`config.mk`:
```
export PLATFORM = ihp-sg13g2
export DESIGN_NAME = regfile_multi
export DESIGN_NICKNAME = d
export VERILOG_FILES = /design/src/rtl/regfile_pkg.sv /design/src/rtl/regfile_readport.sv /design/src/rtl/regfile_multi.sv
export SDC_FILE = /design/constraint.sdc
export NUM_CORES = 1
export LEC_CHECK = 0
export CAP_MARGIN = 20
export CORE_MARGIN = 20
export CORE_UTILIZATION = 45
export CTS_CLUSTER_DIAMETER = 100
export CTS_CLUSTER_SIZE = 5
export DETAILED_ROUTE_END_ITERATION = 7
export DONT_BUFFER_PORTS = 1
export GPL_TIMING_DRIVEN = 0
export MAX_ROUTING_LAYER = Metal4
export SLEW_MARGIN = 20
export SYNTH_ARGS = -nofsm -noshare
export SYNTH_HDL_FRONTEND = slang
export SYNTH_SLANG_ARGS = --single-unit
```
`constraint.sdc`:
```
create_clock -name clk -period 2.5 [get_ports clk]
set_clock_uncertainty 0.2 [all_clocks]
set_input_delay 0.125 -clock clk [delete_from_list [all_inputs] [get_ports clk]]
set_output_delay 0.125 -clock clk [all_outputs]
set_load 0.05 [all_outputs]
```
`src/rtl/regfile_pkg.sv`:
```
// rtl/regfile_pkg.sv - shared types and defaults for the multi-port register file
package regfile_pkg;

    typedef enum logic [1:0] {RF_IDLE, RF_CLEAR, RF_DONE} rf_state_t;

    localparam int RF_DATA_WIDTH = 16;
    localparam int RF_NUM_REGS   = 8;

endpackage

```
`src/rtl/regfile_readport.sv`:
```
// rtl/regfile_readport.sv - one combinational read port with optional write forwarding
module regfile_readport
    import regfile_pkg::*;
#(
    parameter int DATA_WIDTH = RF_DATA_WIDTH,
    parameter int NUM_REGS   = RF_NUM_REGS,
    parameter int ADDR_WIDTH = $clog2(NUM_REGS),
    parameter int BYPASS     = 1
) (
    input  logic [NUM_REGS-1:0][DATA_WIDTH-1:0] regs,
    input  logic [ADDR_WIDTH-1:0]               readnum,
    input  logic                                bypass_en,
    input  logic [ADDR_WIDTH-1:0]               writenum,
    input  logic [DATA_WIDTH-1:0]               data_in,
    output logic [DATA_WIDTH-1:0]               data
);

    localparam logic [ADDR_WIDTH:0] REG_COUNT = (ADDR_WIDTH + 1)'(NUM_REGS);

    logic in_range;

    assign in_range = {1'b0, readnum} < REG_COUNT;

    // bypass_en already implies an accepted, in-range write
    always_comb begin
        data = '0;
        if (in_range) begin
            data = regs[readnum];
        end
        if (BYPASS != 0 && bypass_en && writenum == readnum) begin
            data = data_in;
        end
    end

endmodule

```
`src/rtl/regfile_multi.sv`:
```
// rtl/regfile_multi.sv - register file with one write port, two read ports and a sequenced bulk clear
module regfile_multi
    import regfile_pkg::*;
#(
    parameter int DATA_WIDTH = RF_DATA_WIDTH,
    parameter int NUM_REGS   = RF_NUM_REGS,
    parameter int ADDR_WIDTH = $clog2(NUM_REGS),
    parameter int BYPASS     = 1
) (
    input  logic                  clk,
    input  logic                  reset,
    input  logic                  write,
    input  logic [ADDR_WIDTH-1:0] writenum,
    input  logic [DATA_WIDTH-1:0] data_in,
    input  logic [ADDR_WIDTH-1:0] readnum_a,
    input  logic [ADDR_WIDTH-1:0] readnum_b,
    output logic [DATA_WIDTH-1:0] data_a,
    output logic [DATA_WIDTH-1:0] data_b,
    input  logic                  clear_req,
    output logic                  busy,
    output logic                  clear_done,
    output logic                  write_dropped
);

    localparam logic [ADDR_WIDTH:0]   REG_COUNT = (ADDR_WIDTH + 1)'(NUM_REGS);
    localparam logic [ADDR_WIDTH-1:0] LAST_REG  = ADDR_WIDTH'(NUM_REGS - 1);

    rf_state_t                          state;
    rf_state_t                          state_next;
    logic [ADDR_WIDTH-1:0]              cnt;
    logic [NUM_REGS-1:0][DATA_WIDTH-1:0] regs;
    logic                               write_ok;

    assign write_ok   = write && state == RF_IDLE && ({1'b0, writenum} < REG_COUNT);
    assign busy       = state != RF_IDLE;
    assign clear_done = state == RF_DONE;

    always_ff @(posedge clk) begin
        if (reset) begin
            state <= RF_IDLE;
        end else begin
            state <= state_next;
        end
    end

    always_comb begin
        state_next = state;
        case (state)
            RF_IDLE:  if (clear_req) state_next = RF_CLEAR;
            RF_CLEAR: if (cnt == LAST_REG) state_next = RF_DONE;
            RF_DONE:  state_next = RF_IDLE;
            default:  state_next = RF_IDLE;
        endcase
    end

    // Outside CLEAR the counter is held at 0 so a new sweep always starts at reg 0
    always_ff @(posedge clk) begin
        if (reset) begin
            regs          <= '0;
            cnt           <= '0;
            write_dropped <= 1'b0;
        end else begin
            write_dropped <= write && !write_ok;
            if (state == RF_CLEAR) begin
                regs[cnt] <= '0;
                cnt       <= (cnt == LAST_REG) ? '0 : cnt + ADDR_WIDTH'(1);
            end else begin
                cnt <= '0;
                if (write_ok) begin
                    regs[writenum] <= data_in;
                end
            end
        end
    end

    regfile_readport #(
        .DATA_WIDTH(DATA_WIDTH),
        .NUM_REGS  (NUM_REGS),
        .ADDR_WIDTH(ADDR_WIDTH),
        .BYPASS    (BYPASS)
    ) u_read_a (
        .regs     (regs),
        .readnum  (readnum_a),
        .bypass_en(write_ok),
        .writenum (writenum),
        .data_in  (data_in),
        .data     (data_a)
    );

    regfile_readport #(
        .DATA_WIDTH(DATA_WIDTH),
        .NUM_REGS  (NUM_REGS),
        .ADDR_WIDTH(ADDR_WIDTH),
        .BYPASS    (BYPASS)
    ) u_read_b (
        .regs     (regs),
        .readnum  (readnum_b),
        .bypass_en(write_ok),
        .writenum (writenum),
        .data_in  (data_in),
        .data     (data_b)
    );

endmodule

```
==> metrics, run 1 <==
I/O pin cnt=64; Post-Syn Instances=about 720; CP top delay family=buffers and inverters; post-synthesis compound-gate area fraction=10.3%; CP Buf/Inv Count=5; final slew viol count=0; hpwl dp=about 29,000 um; Pre-antenna DRT Iters=5; Synth Warn #=1; worst path required time=between 2 and 2.5 ns; worst hold path type=input port to flop; clk slew on worst S/H paths=around 0.03 ns; GPL Wtd Cong=approximately 0.58; area grow syn2layout=22.0%; critical path arrival=1.97 ns; Detailed Route Iter0 Violations=338; Nets=between 1,000 and 1,500; Setup Viol. Count Final=0; Setup Total Neg Slack=0 ns; chip width=approximately 220 um; synthesized area=14,800 um^2; # resized after CTS=0; XOR/XNOR Fraction of Synth Area=less than 1%; # H-tree levels=5; Port Buffers=0; wirelength, routed=between 30,000 and 40,000 um; f_max=0.436 GHz; mux cell area share after synthesis=24.3%; reg-to-reg critical path startpoint=state[0]$_SDFFE_PP0P_; Lkg Pwr=1.00 uW; CTS Buf Count=a little under 50; simple-gate share of the synthesized area=approximately an eighth; DIE HEIGHT=about 220 um; RSZ-0062 raised after global routing=false; CP max stage cell=mux2_1; status=finished, violations left; CTS Root Cell=buf_8; count of cell types in the netlist=29; Worst-Margin Slew=slightly below 0.6 ns; share of the synthesized area in the top cell type=between 40% and 50%; Seq pwr share=a little under half; post-synth top area cell=dfrbpq_1; routed wire length per instance=just under 40 um; Finished Layout Cells=roughly 980; min cycle time layout=2.29 ns; critical path type=flop to output pin; Hold Crit Start=writenum[0]; period utilization=between 90 and 100%; Ant. Diodes=0; placed insts=around 900; Critical Path Max Stage Delay=around 0.39 ns; CTS Sinks=~130; endpoints failing hold=0; top_reg_cell synth=dfrbpq_1; sw frac=between 10% and 20%; flop2flop setup slack=about 0.66 ns; vias in the first global route=between 6,000 and 7,000; initial core utilization=46.1%; Switch Pwr=between 1000 and 1500 uW; antenna violations before repair=0; Tap Cells=0; Clk Latency, worst-skew pair=around 0.37 ns; Synth area leaders=dfrbpq_1 (44%), mux4_1 (16%), a21o_1 (8.2%), mux2_1 (7.8%), nor2_1 (4.7%); hold endpoint=regs[16]$_SDFFE_PP0P_; Placed Area=about 16,000 um^2; final instance area=~18,000 um^2; sequential area share after synthesis=approximately 44%; CP endpoint kind=output pin; largest family of logic cells by synthesized area=multiplexers; ratio of cells with drive above 1 in the final layout=11.9%; all-layer global routing usage=roughly 14%; hold path depth=6; Startpoint Class=flop; combinational share of power=8.7%; most used cell, CP=buf_8; pre-CTS WS=around 0.47 ns; Syn Area/Cell=just over 20 um^2; Cell Chain, Critical Path=buf_8 > nor2_2 > buf_8 > nand2_2 > nor4_2 > buf_8 > buf_16 > buf_1 > mux2_1; vias per inst=approximately 6.7; Core Area=between 30,000 and 40,000 um^2; r2r worst-path depth=11; first-pass GRT wire length=around 55,000 um; Pwr Total=between 6000 and 7000 uW; DRC violations left=0; largest net degree at the start of global routing=17; Pwr Density=345 nW/um^2; GRT overflow=0; relative slew slack=approximately 77%; Cell Rows=47; Pint=between 5000 and 6000 uW; CP Depth=9; R2R Path End=regs[39]$_SDFFE_PP0P_; failing checks=max-fanout violations; peak supply drop=approximately 5.9 mV; worst-path maximum fanout=8; clock network power share=a little over two fifths; final antenna-violating net count=0; max-fanout violation count=1; Vias=roughly 6,500; PnR worst setup slack=between 0.2 and 0.25 ns; post-synthesis register bit count=between 100 and 150; Die Area=49,100 um^2; number of max-cap violations=0; largest buffer count on any clock path=3; TritonCTS clock tree=done
[cells in the mapped netlist, drive strengths merged, types with 2 or more instances]
cell	instances
dfrbpq	134
nor2	98
a21o	96
buf	93
mux2	64
mux4	64
nand3	56
a21oi	33
nand2	33
and3	8
nand4	8
nor2b	7
xor2	6
inv	5
nor3	5
and2	2
nor4	2
xnor2	2
[cell type report]
type / count / area [um^2]
clock buffer: 49 / 1500
inverter: 5 / 27.2
sequential: 134 / 6560
tie: 134 / 973
buffer: 93 / 1140
fill: 1683 / 14100
multi-input combinational: 486 / 7080
clock inverter: 6 / 32.7
timing repair buffer: 70 / 753
[flip-flops by register name, summed over array words and instances, names as in the netlist]
name and count:
regs 128, cnt 3, state 2, write_dropped 1
[worst max-delay path by stage]
stage                                startpoint        end  slack, ns
after CTS                 state[0]$_SDFFE_PP0P_  data_b[0]       0.13
after floorplan           state[0]$_SDFFE_PP0P_  data_b[0]       1.06
after detailed placement           readnum_b[0]  data_b[0]       0.47
after global placement             readnum_b[0]  data_b[5]       0.74
after global routing      state[0]$_SDFFE_PP0P_  data_b[0]       0.06
final                     state[0]$_SDFFE_PP0P_  data_a[6]       0.21
[worst min-delay path, cell delays in order]
cell     delay, ns
and2_1        0.05
buf_2         0.09
nand3_1       0.06
buf_4         0.13
nor2_1        0.05
a21o_1        0.07
[routing by layer]
layer,vias up,GRT usage (%),wire length (um)
Metal1,3142,-,-
Metal2,3160,25.2,19200
Metal3,213,17.0,17400
Metal4,0,0.561,1690
Metal5,-,-,0
[repair_timing]
item,4_1_cts,5_1_grt
endpoints found under the hold margin,130,0
setup endpoints to repair,0,0
hold buffers,27,0
setup buffers,0,0
[per-stage QoR]
stage | util, % | hold WS, ns
2_1_floorplan | - | 0.0155
3_3_place_gp | 49.1 | 0.0194
3_5_place_dp | 50.1 | 0.0187
4_1_cts | 56.2 | 0.0185
5_1_grt | 56.2 | 0.0292
6_report | 56.2 | 0.0428
[layout by cell type, fill, tap and decap left out, types with 5 or more instances in the layout]
| master | netlist | routed |
|---|---|---|
| tiehi | 1 | 134 |
| nor2b_1 | 6 | 6 |
| and3_2 | 5 | 5 |
| inv_1 | 5 | 11 |
| nand2_1 | 32 | 32 |
| a21oi_1 | 33 | 33 |
| buf_4 | 14 | 14 |
| buf_1 | 36 | 79 |
| buf_2 | 26 | 26 |
| xor2_1 | 6 | 6 |
| buf_8 | 15 | 48 |
| buf_16 | 2 | 18 |
| a21o_1 | 96 | 96 |
| dfrbpq_1 | 134 | 134 |
| mux4_1 | 64 | 64 |
| nand4_1 | 8 | 8 |
| nor3_1 | 5 | 5 |
| mux2_1 | 64 | 64 |
| dlygate4sd3_1 | 0 | 27 |
| nor2_1 | 97 | 97 |
| nand3_1 | 56 | 56 |
[logic make-up (layout without fill, tap and decap cells)]
kind of cell    Yosys count  count (layout)
simple gates            220             220
flops                   134             134
compound gates          130             130
mux                     128             128
buf+inv                  98             223
xor+xnor                  8               8
other cells               1             134
[power by group through the flow]
stage                     Combinational [uW]  Sequential [uW]  Clock, uW
after global routing                     569             2970       2830
after CTS                                534             2970       2730
after detailed placement                 502             2990          0
final                                    540             2970       2730
after floorplan                          379             2980          0
after global placement                   476             2990          0
Note: power is estimated with default switching activity, not from simulation.
==> run 2: changes to the inputs <==
==> constraint.sdc (replaced) <==
create_clock -name clk -period 2.2 [get_ports clk]
set_clock_uncertainty 0.2 [all_clocks]
set_input_delay 0.11 -clock clk [delete_from_list [all_inputs] [get_ports clk]]
set_output_delay 0.11 -clock clk [all_outputs]
set_load 0.05 [all_outputs]
==> run 2 against run 1 <==
The flow still finishes with violations (max-fanout violations). Sequential power up 13%. Die area did not move. Critical endpoint is now data_a[14]. Worst hold slack worse by 0.018 ns. Register-to-register slack worse by 0.30 ns. Cell count stayed put. Wire length hardly changed. Sequential share of layout area is 0.058 points lower. Combinational power is 14% higher. Setup slack worse by 0.11 ns. Via count shrank 0.34%. Critical path type unchanged.
==> metrics, run 2 (same netlist as run 1, synthesis figures left out) <==
Core Area=32,100 um^2 (unchanged); all-layer global routing usage=14.5% (unchanged); hpwl dp=28,500 um (unchanged); Nets=1,002 (unchanged); routed length on Metal2=19,200 um (-0.19%); Cell Chain, Critical Path=buf_8 > nor2_2 > buf_8 > nand2_2 > nor4_2 > buf_8 > buf_16 > buf_2 > mux2_1; CTS Buf Count=49 (unchanged); final hold slack=0.0248 ns (-0.0179 ns); f_max=around 0.48 GHz; area grow syn2layout=22.2%; fill cell count=1,676 (-0.42%); largest buffer count on any clock path=3 (unchanged); worst path required time=1.89 ns (-0.28 ns); Lkg Pwr=1.00 uW (about the same); worst hold path type=input port to flop; pre-CTS WS=0.200 ns (-0.270 ns); Die Area=49,100 um^2 (unchanged); final instance area=18,100 um^2 (+0.16%); Clk Latency, worst-skew pair=0.37 ns (about the same); Detailed Route Iter0 Violations=344 (+1.8%); relative slew slack=76.9% (about the same); antenna violations before repair=0 (unchanged); DRC violations left=0 (unchanged); clk slew on worst S/H paths=0.03 ns (about the same); WL Metal4=1710 um (+1.1%); worst setup path endpoint=data_a[14]; worst-path maximum fanout=8 (unchanged); top flop regs=regs x128, cnt x3, state x2; CP endpoint kind=output pin; routed wire length per instance=39.2 um (about the same); max reg flops=128 (unchanged); reg-to-reg critical path startpoint=state[0]$_SDFFE_PP0P_; flop2flop setup slack=0.36 ns (-0.30 ns); Setup Total Neg Slack=0 ns (unchanged); Critical Path Max Stage Delay=0.33 ns (-0.06 ns); # H-tree levels=5 (unchanged); Pwr Density=391 nW/um^2 (+13%); Biggest register=regs; CP Launch Point=state[0]$_SDFFE_PP0P_; number of max-cap violations=0 (unchanged); first-pass GRT wire length=54,500 um (unchanged); failing checks=max-fanout violations; final slew viol count=0 (unchanged); GPL Wtd Cong=0.582 (unchanged); Worst-Margin Slew=0.578 ns (-0.00152 ns); critical path type=flop to output pin; RSZ-0062 raised after global routing=false; most frequent cells in the layout=dfrbpq_1 (134), tiehi (134), nor2_1 (97); Pre-antenna DRT Iters=4 (-1); CP max stage cell=mux2_1; postcts setup bufs=0 (unchanged); largest net degree at the start of global routing=17 (unchanged); wirelength, routed=38,300 um (about the same); Ant. Diodes=0 (unchanged); period utilization=about 96%; peak supply drop=6.60 mV (+12%); multi-input logic area=7100 um^2 (+0.28%); r2r worst-path depth=11 (unchanged); Cell Rows=47 (unchanged); PnR worst setup slack=0.0951 ns (-0.111 ns); CTS Root Cell=buf_8; area occupied by registers=6560 um^2 (unchanged); min cycle time layout=2.10 ns; GRT overflow=0 (unchanged); status=finished, violations left; CTS Sinks=134 (unchanged); most used cell, CP=buf_8; max-fanout violation count=1 (unchanged); DIE HEIGHT=222 um (unchanged); Tap Cells=0 (unchanged); Port Buffers=0 (unchanged); TritonCTS clock tree=done; final antenna-violating net count=0 (unchanged); ratio of cells with drive above 1 in the final layout=13.2% (+1.3 points); Vias=6,493 (-0.34%); I/O pin cnt=64 (unchanged); Placed Area=16,100 um^2 (unchanged); chip width=222 um (unchanged); critical path arrival=1.79 ns (-0.18 ns); Setup Viol. Count Final=0 (unchanged); vias in the first global route=6,629 (unchanged); initial core utilization=46.1% (unchanged); R2R Path End=regs[39]$_SDFFE_PP0P_; Startpoint Class=flop; Pwr Total=7090 uW (+14%); routed wl Metal3=17,400 um (about the same); vias per inst=6.65 (-0.34%); endpoints failing hold=0 (unchanged)
-- run 2: cell count changes in the layout (fill, tap and decap cells not counted) --
| cell | change |
|---|---|
| buf_1 | -2 |
| buf_2 | +1 |
| buf_4 | +1 |
| mux2_1 | -11 |
| mux2_2 | +11 |
-- run 2: how the worst min path moves through the flow --
stage | from | end | slack [ns] | cells past startpoint
floorplan | write | write_dropped$_SDFF_PP0_ | 0.0005 | 1
global placement | write | write_dropped$_SDFF_PP0_ | 0.004 | 1
detailed placement | write | write_dropped$_SDFF_PP0_ | 0.004 | 1
CTS | writenum[0] | regs[16]$_SDFFE_PP0P_ | 0.003 | 6
global route | writenum[0] | regs[16]$_SDFFE_PP0P_ | 0.01 | 6
finish | writenum[0] | regs[112]$_SDFFE_PP0P_ | 0.02 | 6
-- run 2: layout make-up --
cell class              count  share of cell area [%]
inverters                   5                   0.150
tie cells                 134                    5.37
clock inverters             6                   0.180
multi-input cells         486                    39.2
repair buffers             70                    4.21
plain buffers              93                    6.32
clock buffers              49                    8.31
flip-flops and latches    134                    36.2
-- run 2: metrics by stage --
stage / std cells / util, %
final: 977 / 56.3
after global routing: 977 / 56.3
after CTS: 977 / 56.3
after detailed placement: 895 / 50.1
after global placement: 852 / 49.1
after floorplan: 852 / -
-- run 2: what timing repair did --
| action | CTS | global route |
|---|---|---|
| hold buffers | 27 | 0 |
| pin swaps | 0 | 0 |
| resized for setup | 2 | 12 |
| setup endpoints to repair | 16 | 15 |
| cloned | 0 | 0 |
| endpoints found under the hold margin | 130 | 0 |
-- run 2: report_power, final --
part | internal [uW] | switching, uW | total (uW)
Sequential | 3350 | 19.8 | 3370
Combinational | 293 | 323 | 616
Clock | 2160 | 937 | 3100
Total | 5810 | 1280 | 7090
-- run 2: per-layer routing --
layer	share of wire [%]	vias to the layer above	global-route usage [%]
Metal1	-	3146	-
Metal2	50	3140	25.2
Metal3	45	207	17.0
Metal4	4.5	0	0.561
Metal5	0	-	-
-- run 2: critical path: cells and delay by family, from the launching register on --
family / cells / cell delay (ns)
buffers and inverters: 5 / 0.58
flip-flops: 1 / 0.18
multiplexers: 1 / 0.33
AND/OR/NAND/NOR: 3 / 0.33
==> run 3: changes to the inputs <==
--- a/config.mk
+++ b/config.mk
@@ -14,6 +14,7 @@
 export DONT_BUFFER_PORTS = 1
 export GPL_TIMING_DRIVEN = 0
 export MAX_ROUTING_LAYER = Metal4
+export PLACE_DENSITY = 0.68
 export SLEW_MARGIN = 20
 export SYNTH_ARGS = -nofsm -noshare
 export SYNTH_HDL_FRONTEND = slang
==> run 3 against run 2 <==
The run still ends with max-fanout violations unresolved. Wire length grew 1.2%. Sequential share of layout area is essentially flat. Cell count grew 0.10%. Critical path type unchanged. Setup slack lost 0.016 ns. Register-to-register slack lost 0.02 ns. Sequential power is essentially flat. Clock-buffer cell count is the same. Clock power is essentially flat. Combinational power is essentially flat. First-iteration DRC count grew 43%. Core utilization is essentially flat. Flip-flop and latch count is the same.
==> metrics, run 3 (same netlist as run 1, synthesis figures left out) <==
peak supply drop=16.8 mV (+160%); CTS Sinks=134 (unchanged); Worst-Margin Slew=0.570 ns (-0.00850 ns); final slew viol count=0 (unchanged); CTS Buf Count=49 (unchanged); worst hold path type=input port to flop; max-fanout violation count=1 (unchanged); GPL Wtd Cong=0.587 (+0.81%); clk slew on worst S/H paths=0.03 ns (about the same); DRC violations left=0 (unchanged); Die Area=49,100 um^2 (unchanged); all-layer global routing usage=14.7% (+0.23 points); antenna violations before repair=1 (+1); Startpoint Class=flop; vias in the first global route=6,541 (-1.3%); wirelength, routed=38,800 um (+1.2%); multi-input logic area=7110 um^2 (about the same); final antenna-violating net count=0 (unchanged); Clk Latency, worst-skew pair=0.37 ns (about the same); Tap Cells=0 (unchanged); DIE HEIGHT=222 um (unchanged); RSZ-0062 raised after global routing=false; f_max=0.471 GHz (-0.77%); Finished Core Util=56.3% (about the same); vias per inst=6.70 (+0.88%); worst path required time=1.89 ns (about the same); chip width=222 um (unchanged); Pwr Density=392 nW/um^2 (about the same); critical path type=flop to output pin; critical path arrival=1.81 ns (+0.02 ns); period utilization=96.4% (+0.74 points); GRT overflow=0 (unchanged); Port Buffers=0 (unchanged); reg-to-reg critical path startpoint=state[0]$_SDFFE_PP0P_; Vias=6,557 (+0.99%); min cycle time layout=2.12 ns (+0.0163 ns); max reg flops=128 (unchanged); CP Launch Point=state[0]$_SDFFE_PP0P_; failing checks=max-fanout violations; postcts setup bufs=0 (unchanged); hpwl dp=28,100 um (-1.5%); TritonCTS clock tree=done; Pre-antenna DRT Iters=5 (+1); area grow syn2layout=22.1% (about the same); relative slew slack=77.3% (+0.34 points); final instance area=18,100 um^2 (about the same); number of max-cap violations=0 (unchanged); Biggest register=regs; largest buffer count on any clock path=3 (unchanged); CTS Root Cell=buf_8; Cell Rows=47 (unchanged); Setup Viol. Count Final=0 (unchanged); most frequent cells in the layout=dfrbpq_1 (134), tiehi (134), nor2_1 (97); Placed Area=16,100 um^2 (unchanged); CP endpoint kind=output pin; worst-path maximum fanout=8 (unchanged); Hold Crit Start=writenum[0]; Setup Total Neg Slack=0 ns (unchanged); area occupied by registers=6560 um^2 (unchanged); first-pass GRT wire length=55,200 um (+1.2%); top flop regs=regs x128, cnt x3, state x2; initial core utilization=46.1% (unchanged); I/O pin cnt=64 (unchanged); largest net degree at the start of global routing=17 (unchanged); fill cell count=1,637 (-2.3%); Detailed Route Iter0 Violations=493 (+43%); ratio of cells with drive above 1 in the final layout=13.4% (+0.23 points); Lkg Pwr=1.01 uW (+0.73%); Nets=1,000 (-0.20%); Core Area=32,100 um^2 (unchanged); status=finished, violations left; # H-tree levels=5 (unchanged); routed wire length per instance=39.6 um (+1.1%); endpoints failing hold=0 (unchanged)
[run 3: per-stage QoR]
step                      power (uW)  std cells  setup WS, ns  hold WS [ns]
after floorplan                 3820        852         0.775      0.000466
after global placement          3940        852         0.463       0.00282
after detailed placement        3970        895         0.190       0.00496
after CTS                       7080        975        0.0113       0.00521
after global routing            7250        978     0.0000355        0.0303
final                           7090        978        0.0787        0.0257
[run 3: metal layers]
metal,GRT usage [%],part of all wire [%],wire length [um],up-vias
Metal1,-,-,-,3142
Metal2,26.6,51,19600,3166
Metal3,16.5,44,17100,249
Metal4,0.516,5.4,2090,0
Metal5,-,0,0,-
[run 3: report_power, final]
part,switching (uW),internal (uW),total [uW]
clock,935,2160,3100
combinational,326,293,618
sequential,19.5,3350,3370
[run 3: final cells by class]
type	count	share of cell area, %
tie cells	134	5.37
clock buffers	49	8.31
clock inverters	6	0.180
diodes	3	0.0902
multi-input cells	486	39.3
plain buffers	93	6.33
flip-flops and latches	134	36.3
inverters	5	0.150
repair buffers	68	4.03
[run 3: repair_timing]
| item | in CTS | in global routing |
|---|---|---|
| hold buffers | 25 | 0 |
| gates cloned | 0 | 0 |
| hold endpoints to repair | 134 | 0 |
| setup endpoints to repair | 16 | 13 |
| gates resized for setup | 2 | 14 |
[run 3: worst max-delay path, stage by stage, from the launching register on]
cell      delay [ns]
dfrbpq_1        0.18
buf_8           0.08
nor2_2          0.09
buf_8           0.10
nand2_2         0.06
nor4_2          0.17
buf_8           0.14
buf_16          0.08
buf_2           0.20
mux2_1          0.34
[run 3: worst paths after layout]
path	endpoint	slack (ns)	depth (start not counted)
setup / recovery	data_a[14]	0.08	9
hold / removal	regs[113]$_SDFFE_PP0P_	0.03	6
setup reg to reg	regs[78]$_SDFFE_PP0P_	0.34	11
hold reg to reg	state[0]$_SDFFE_PP0P_	0.12	1
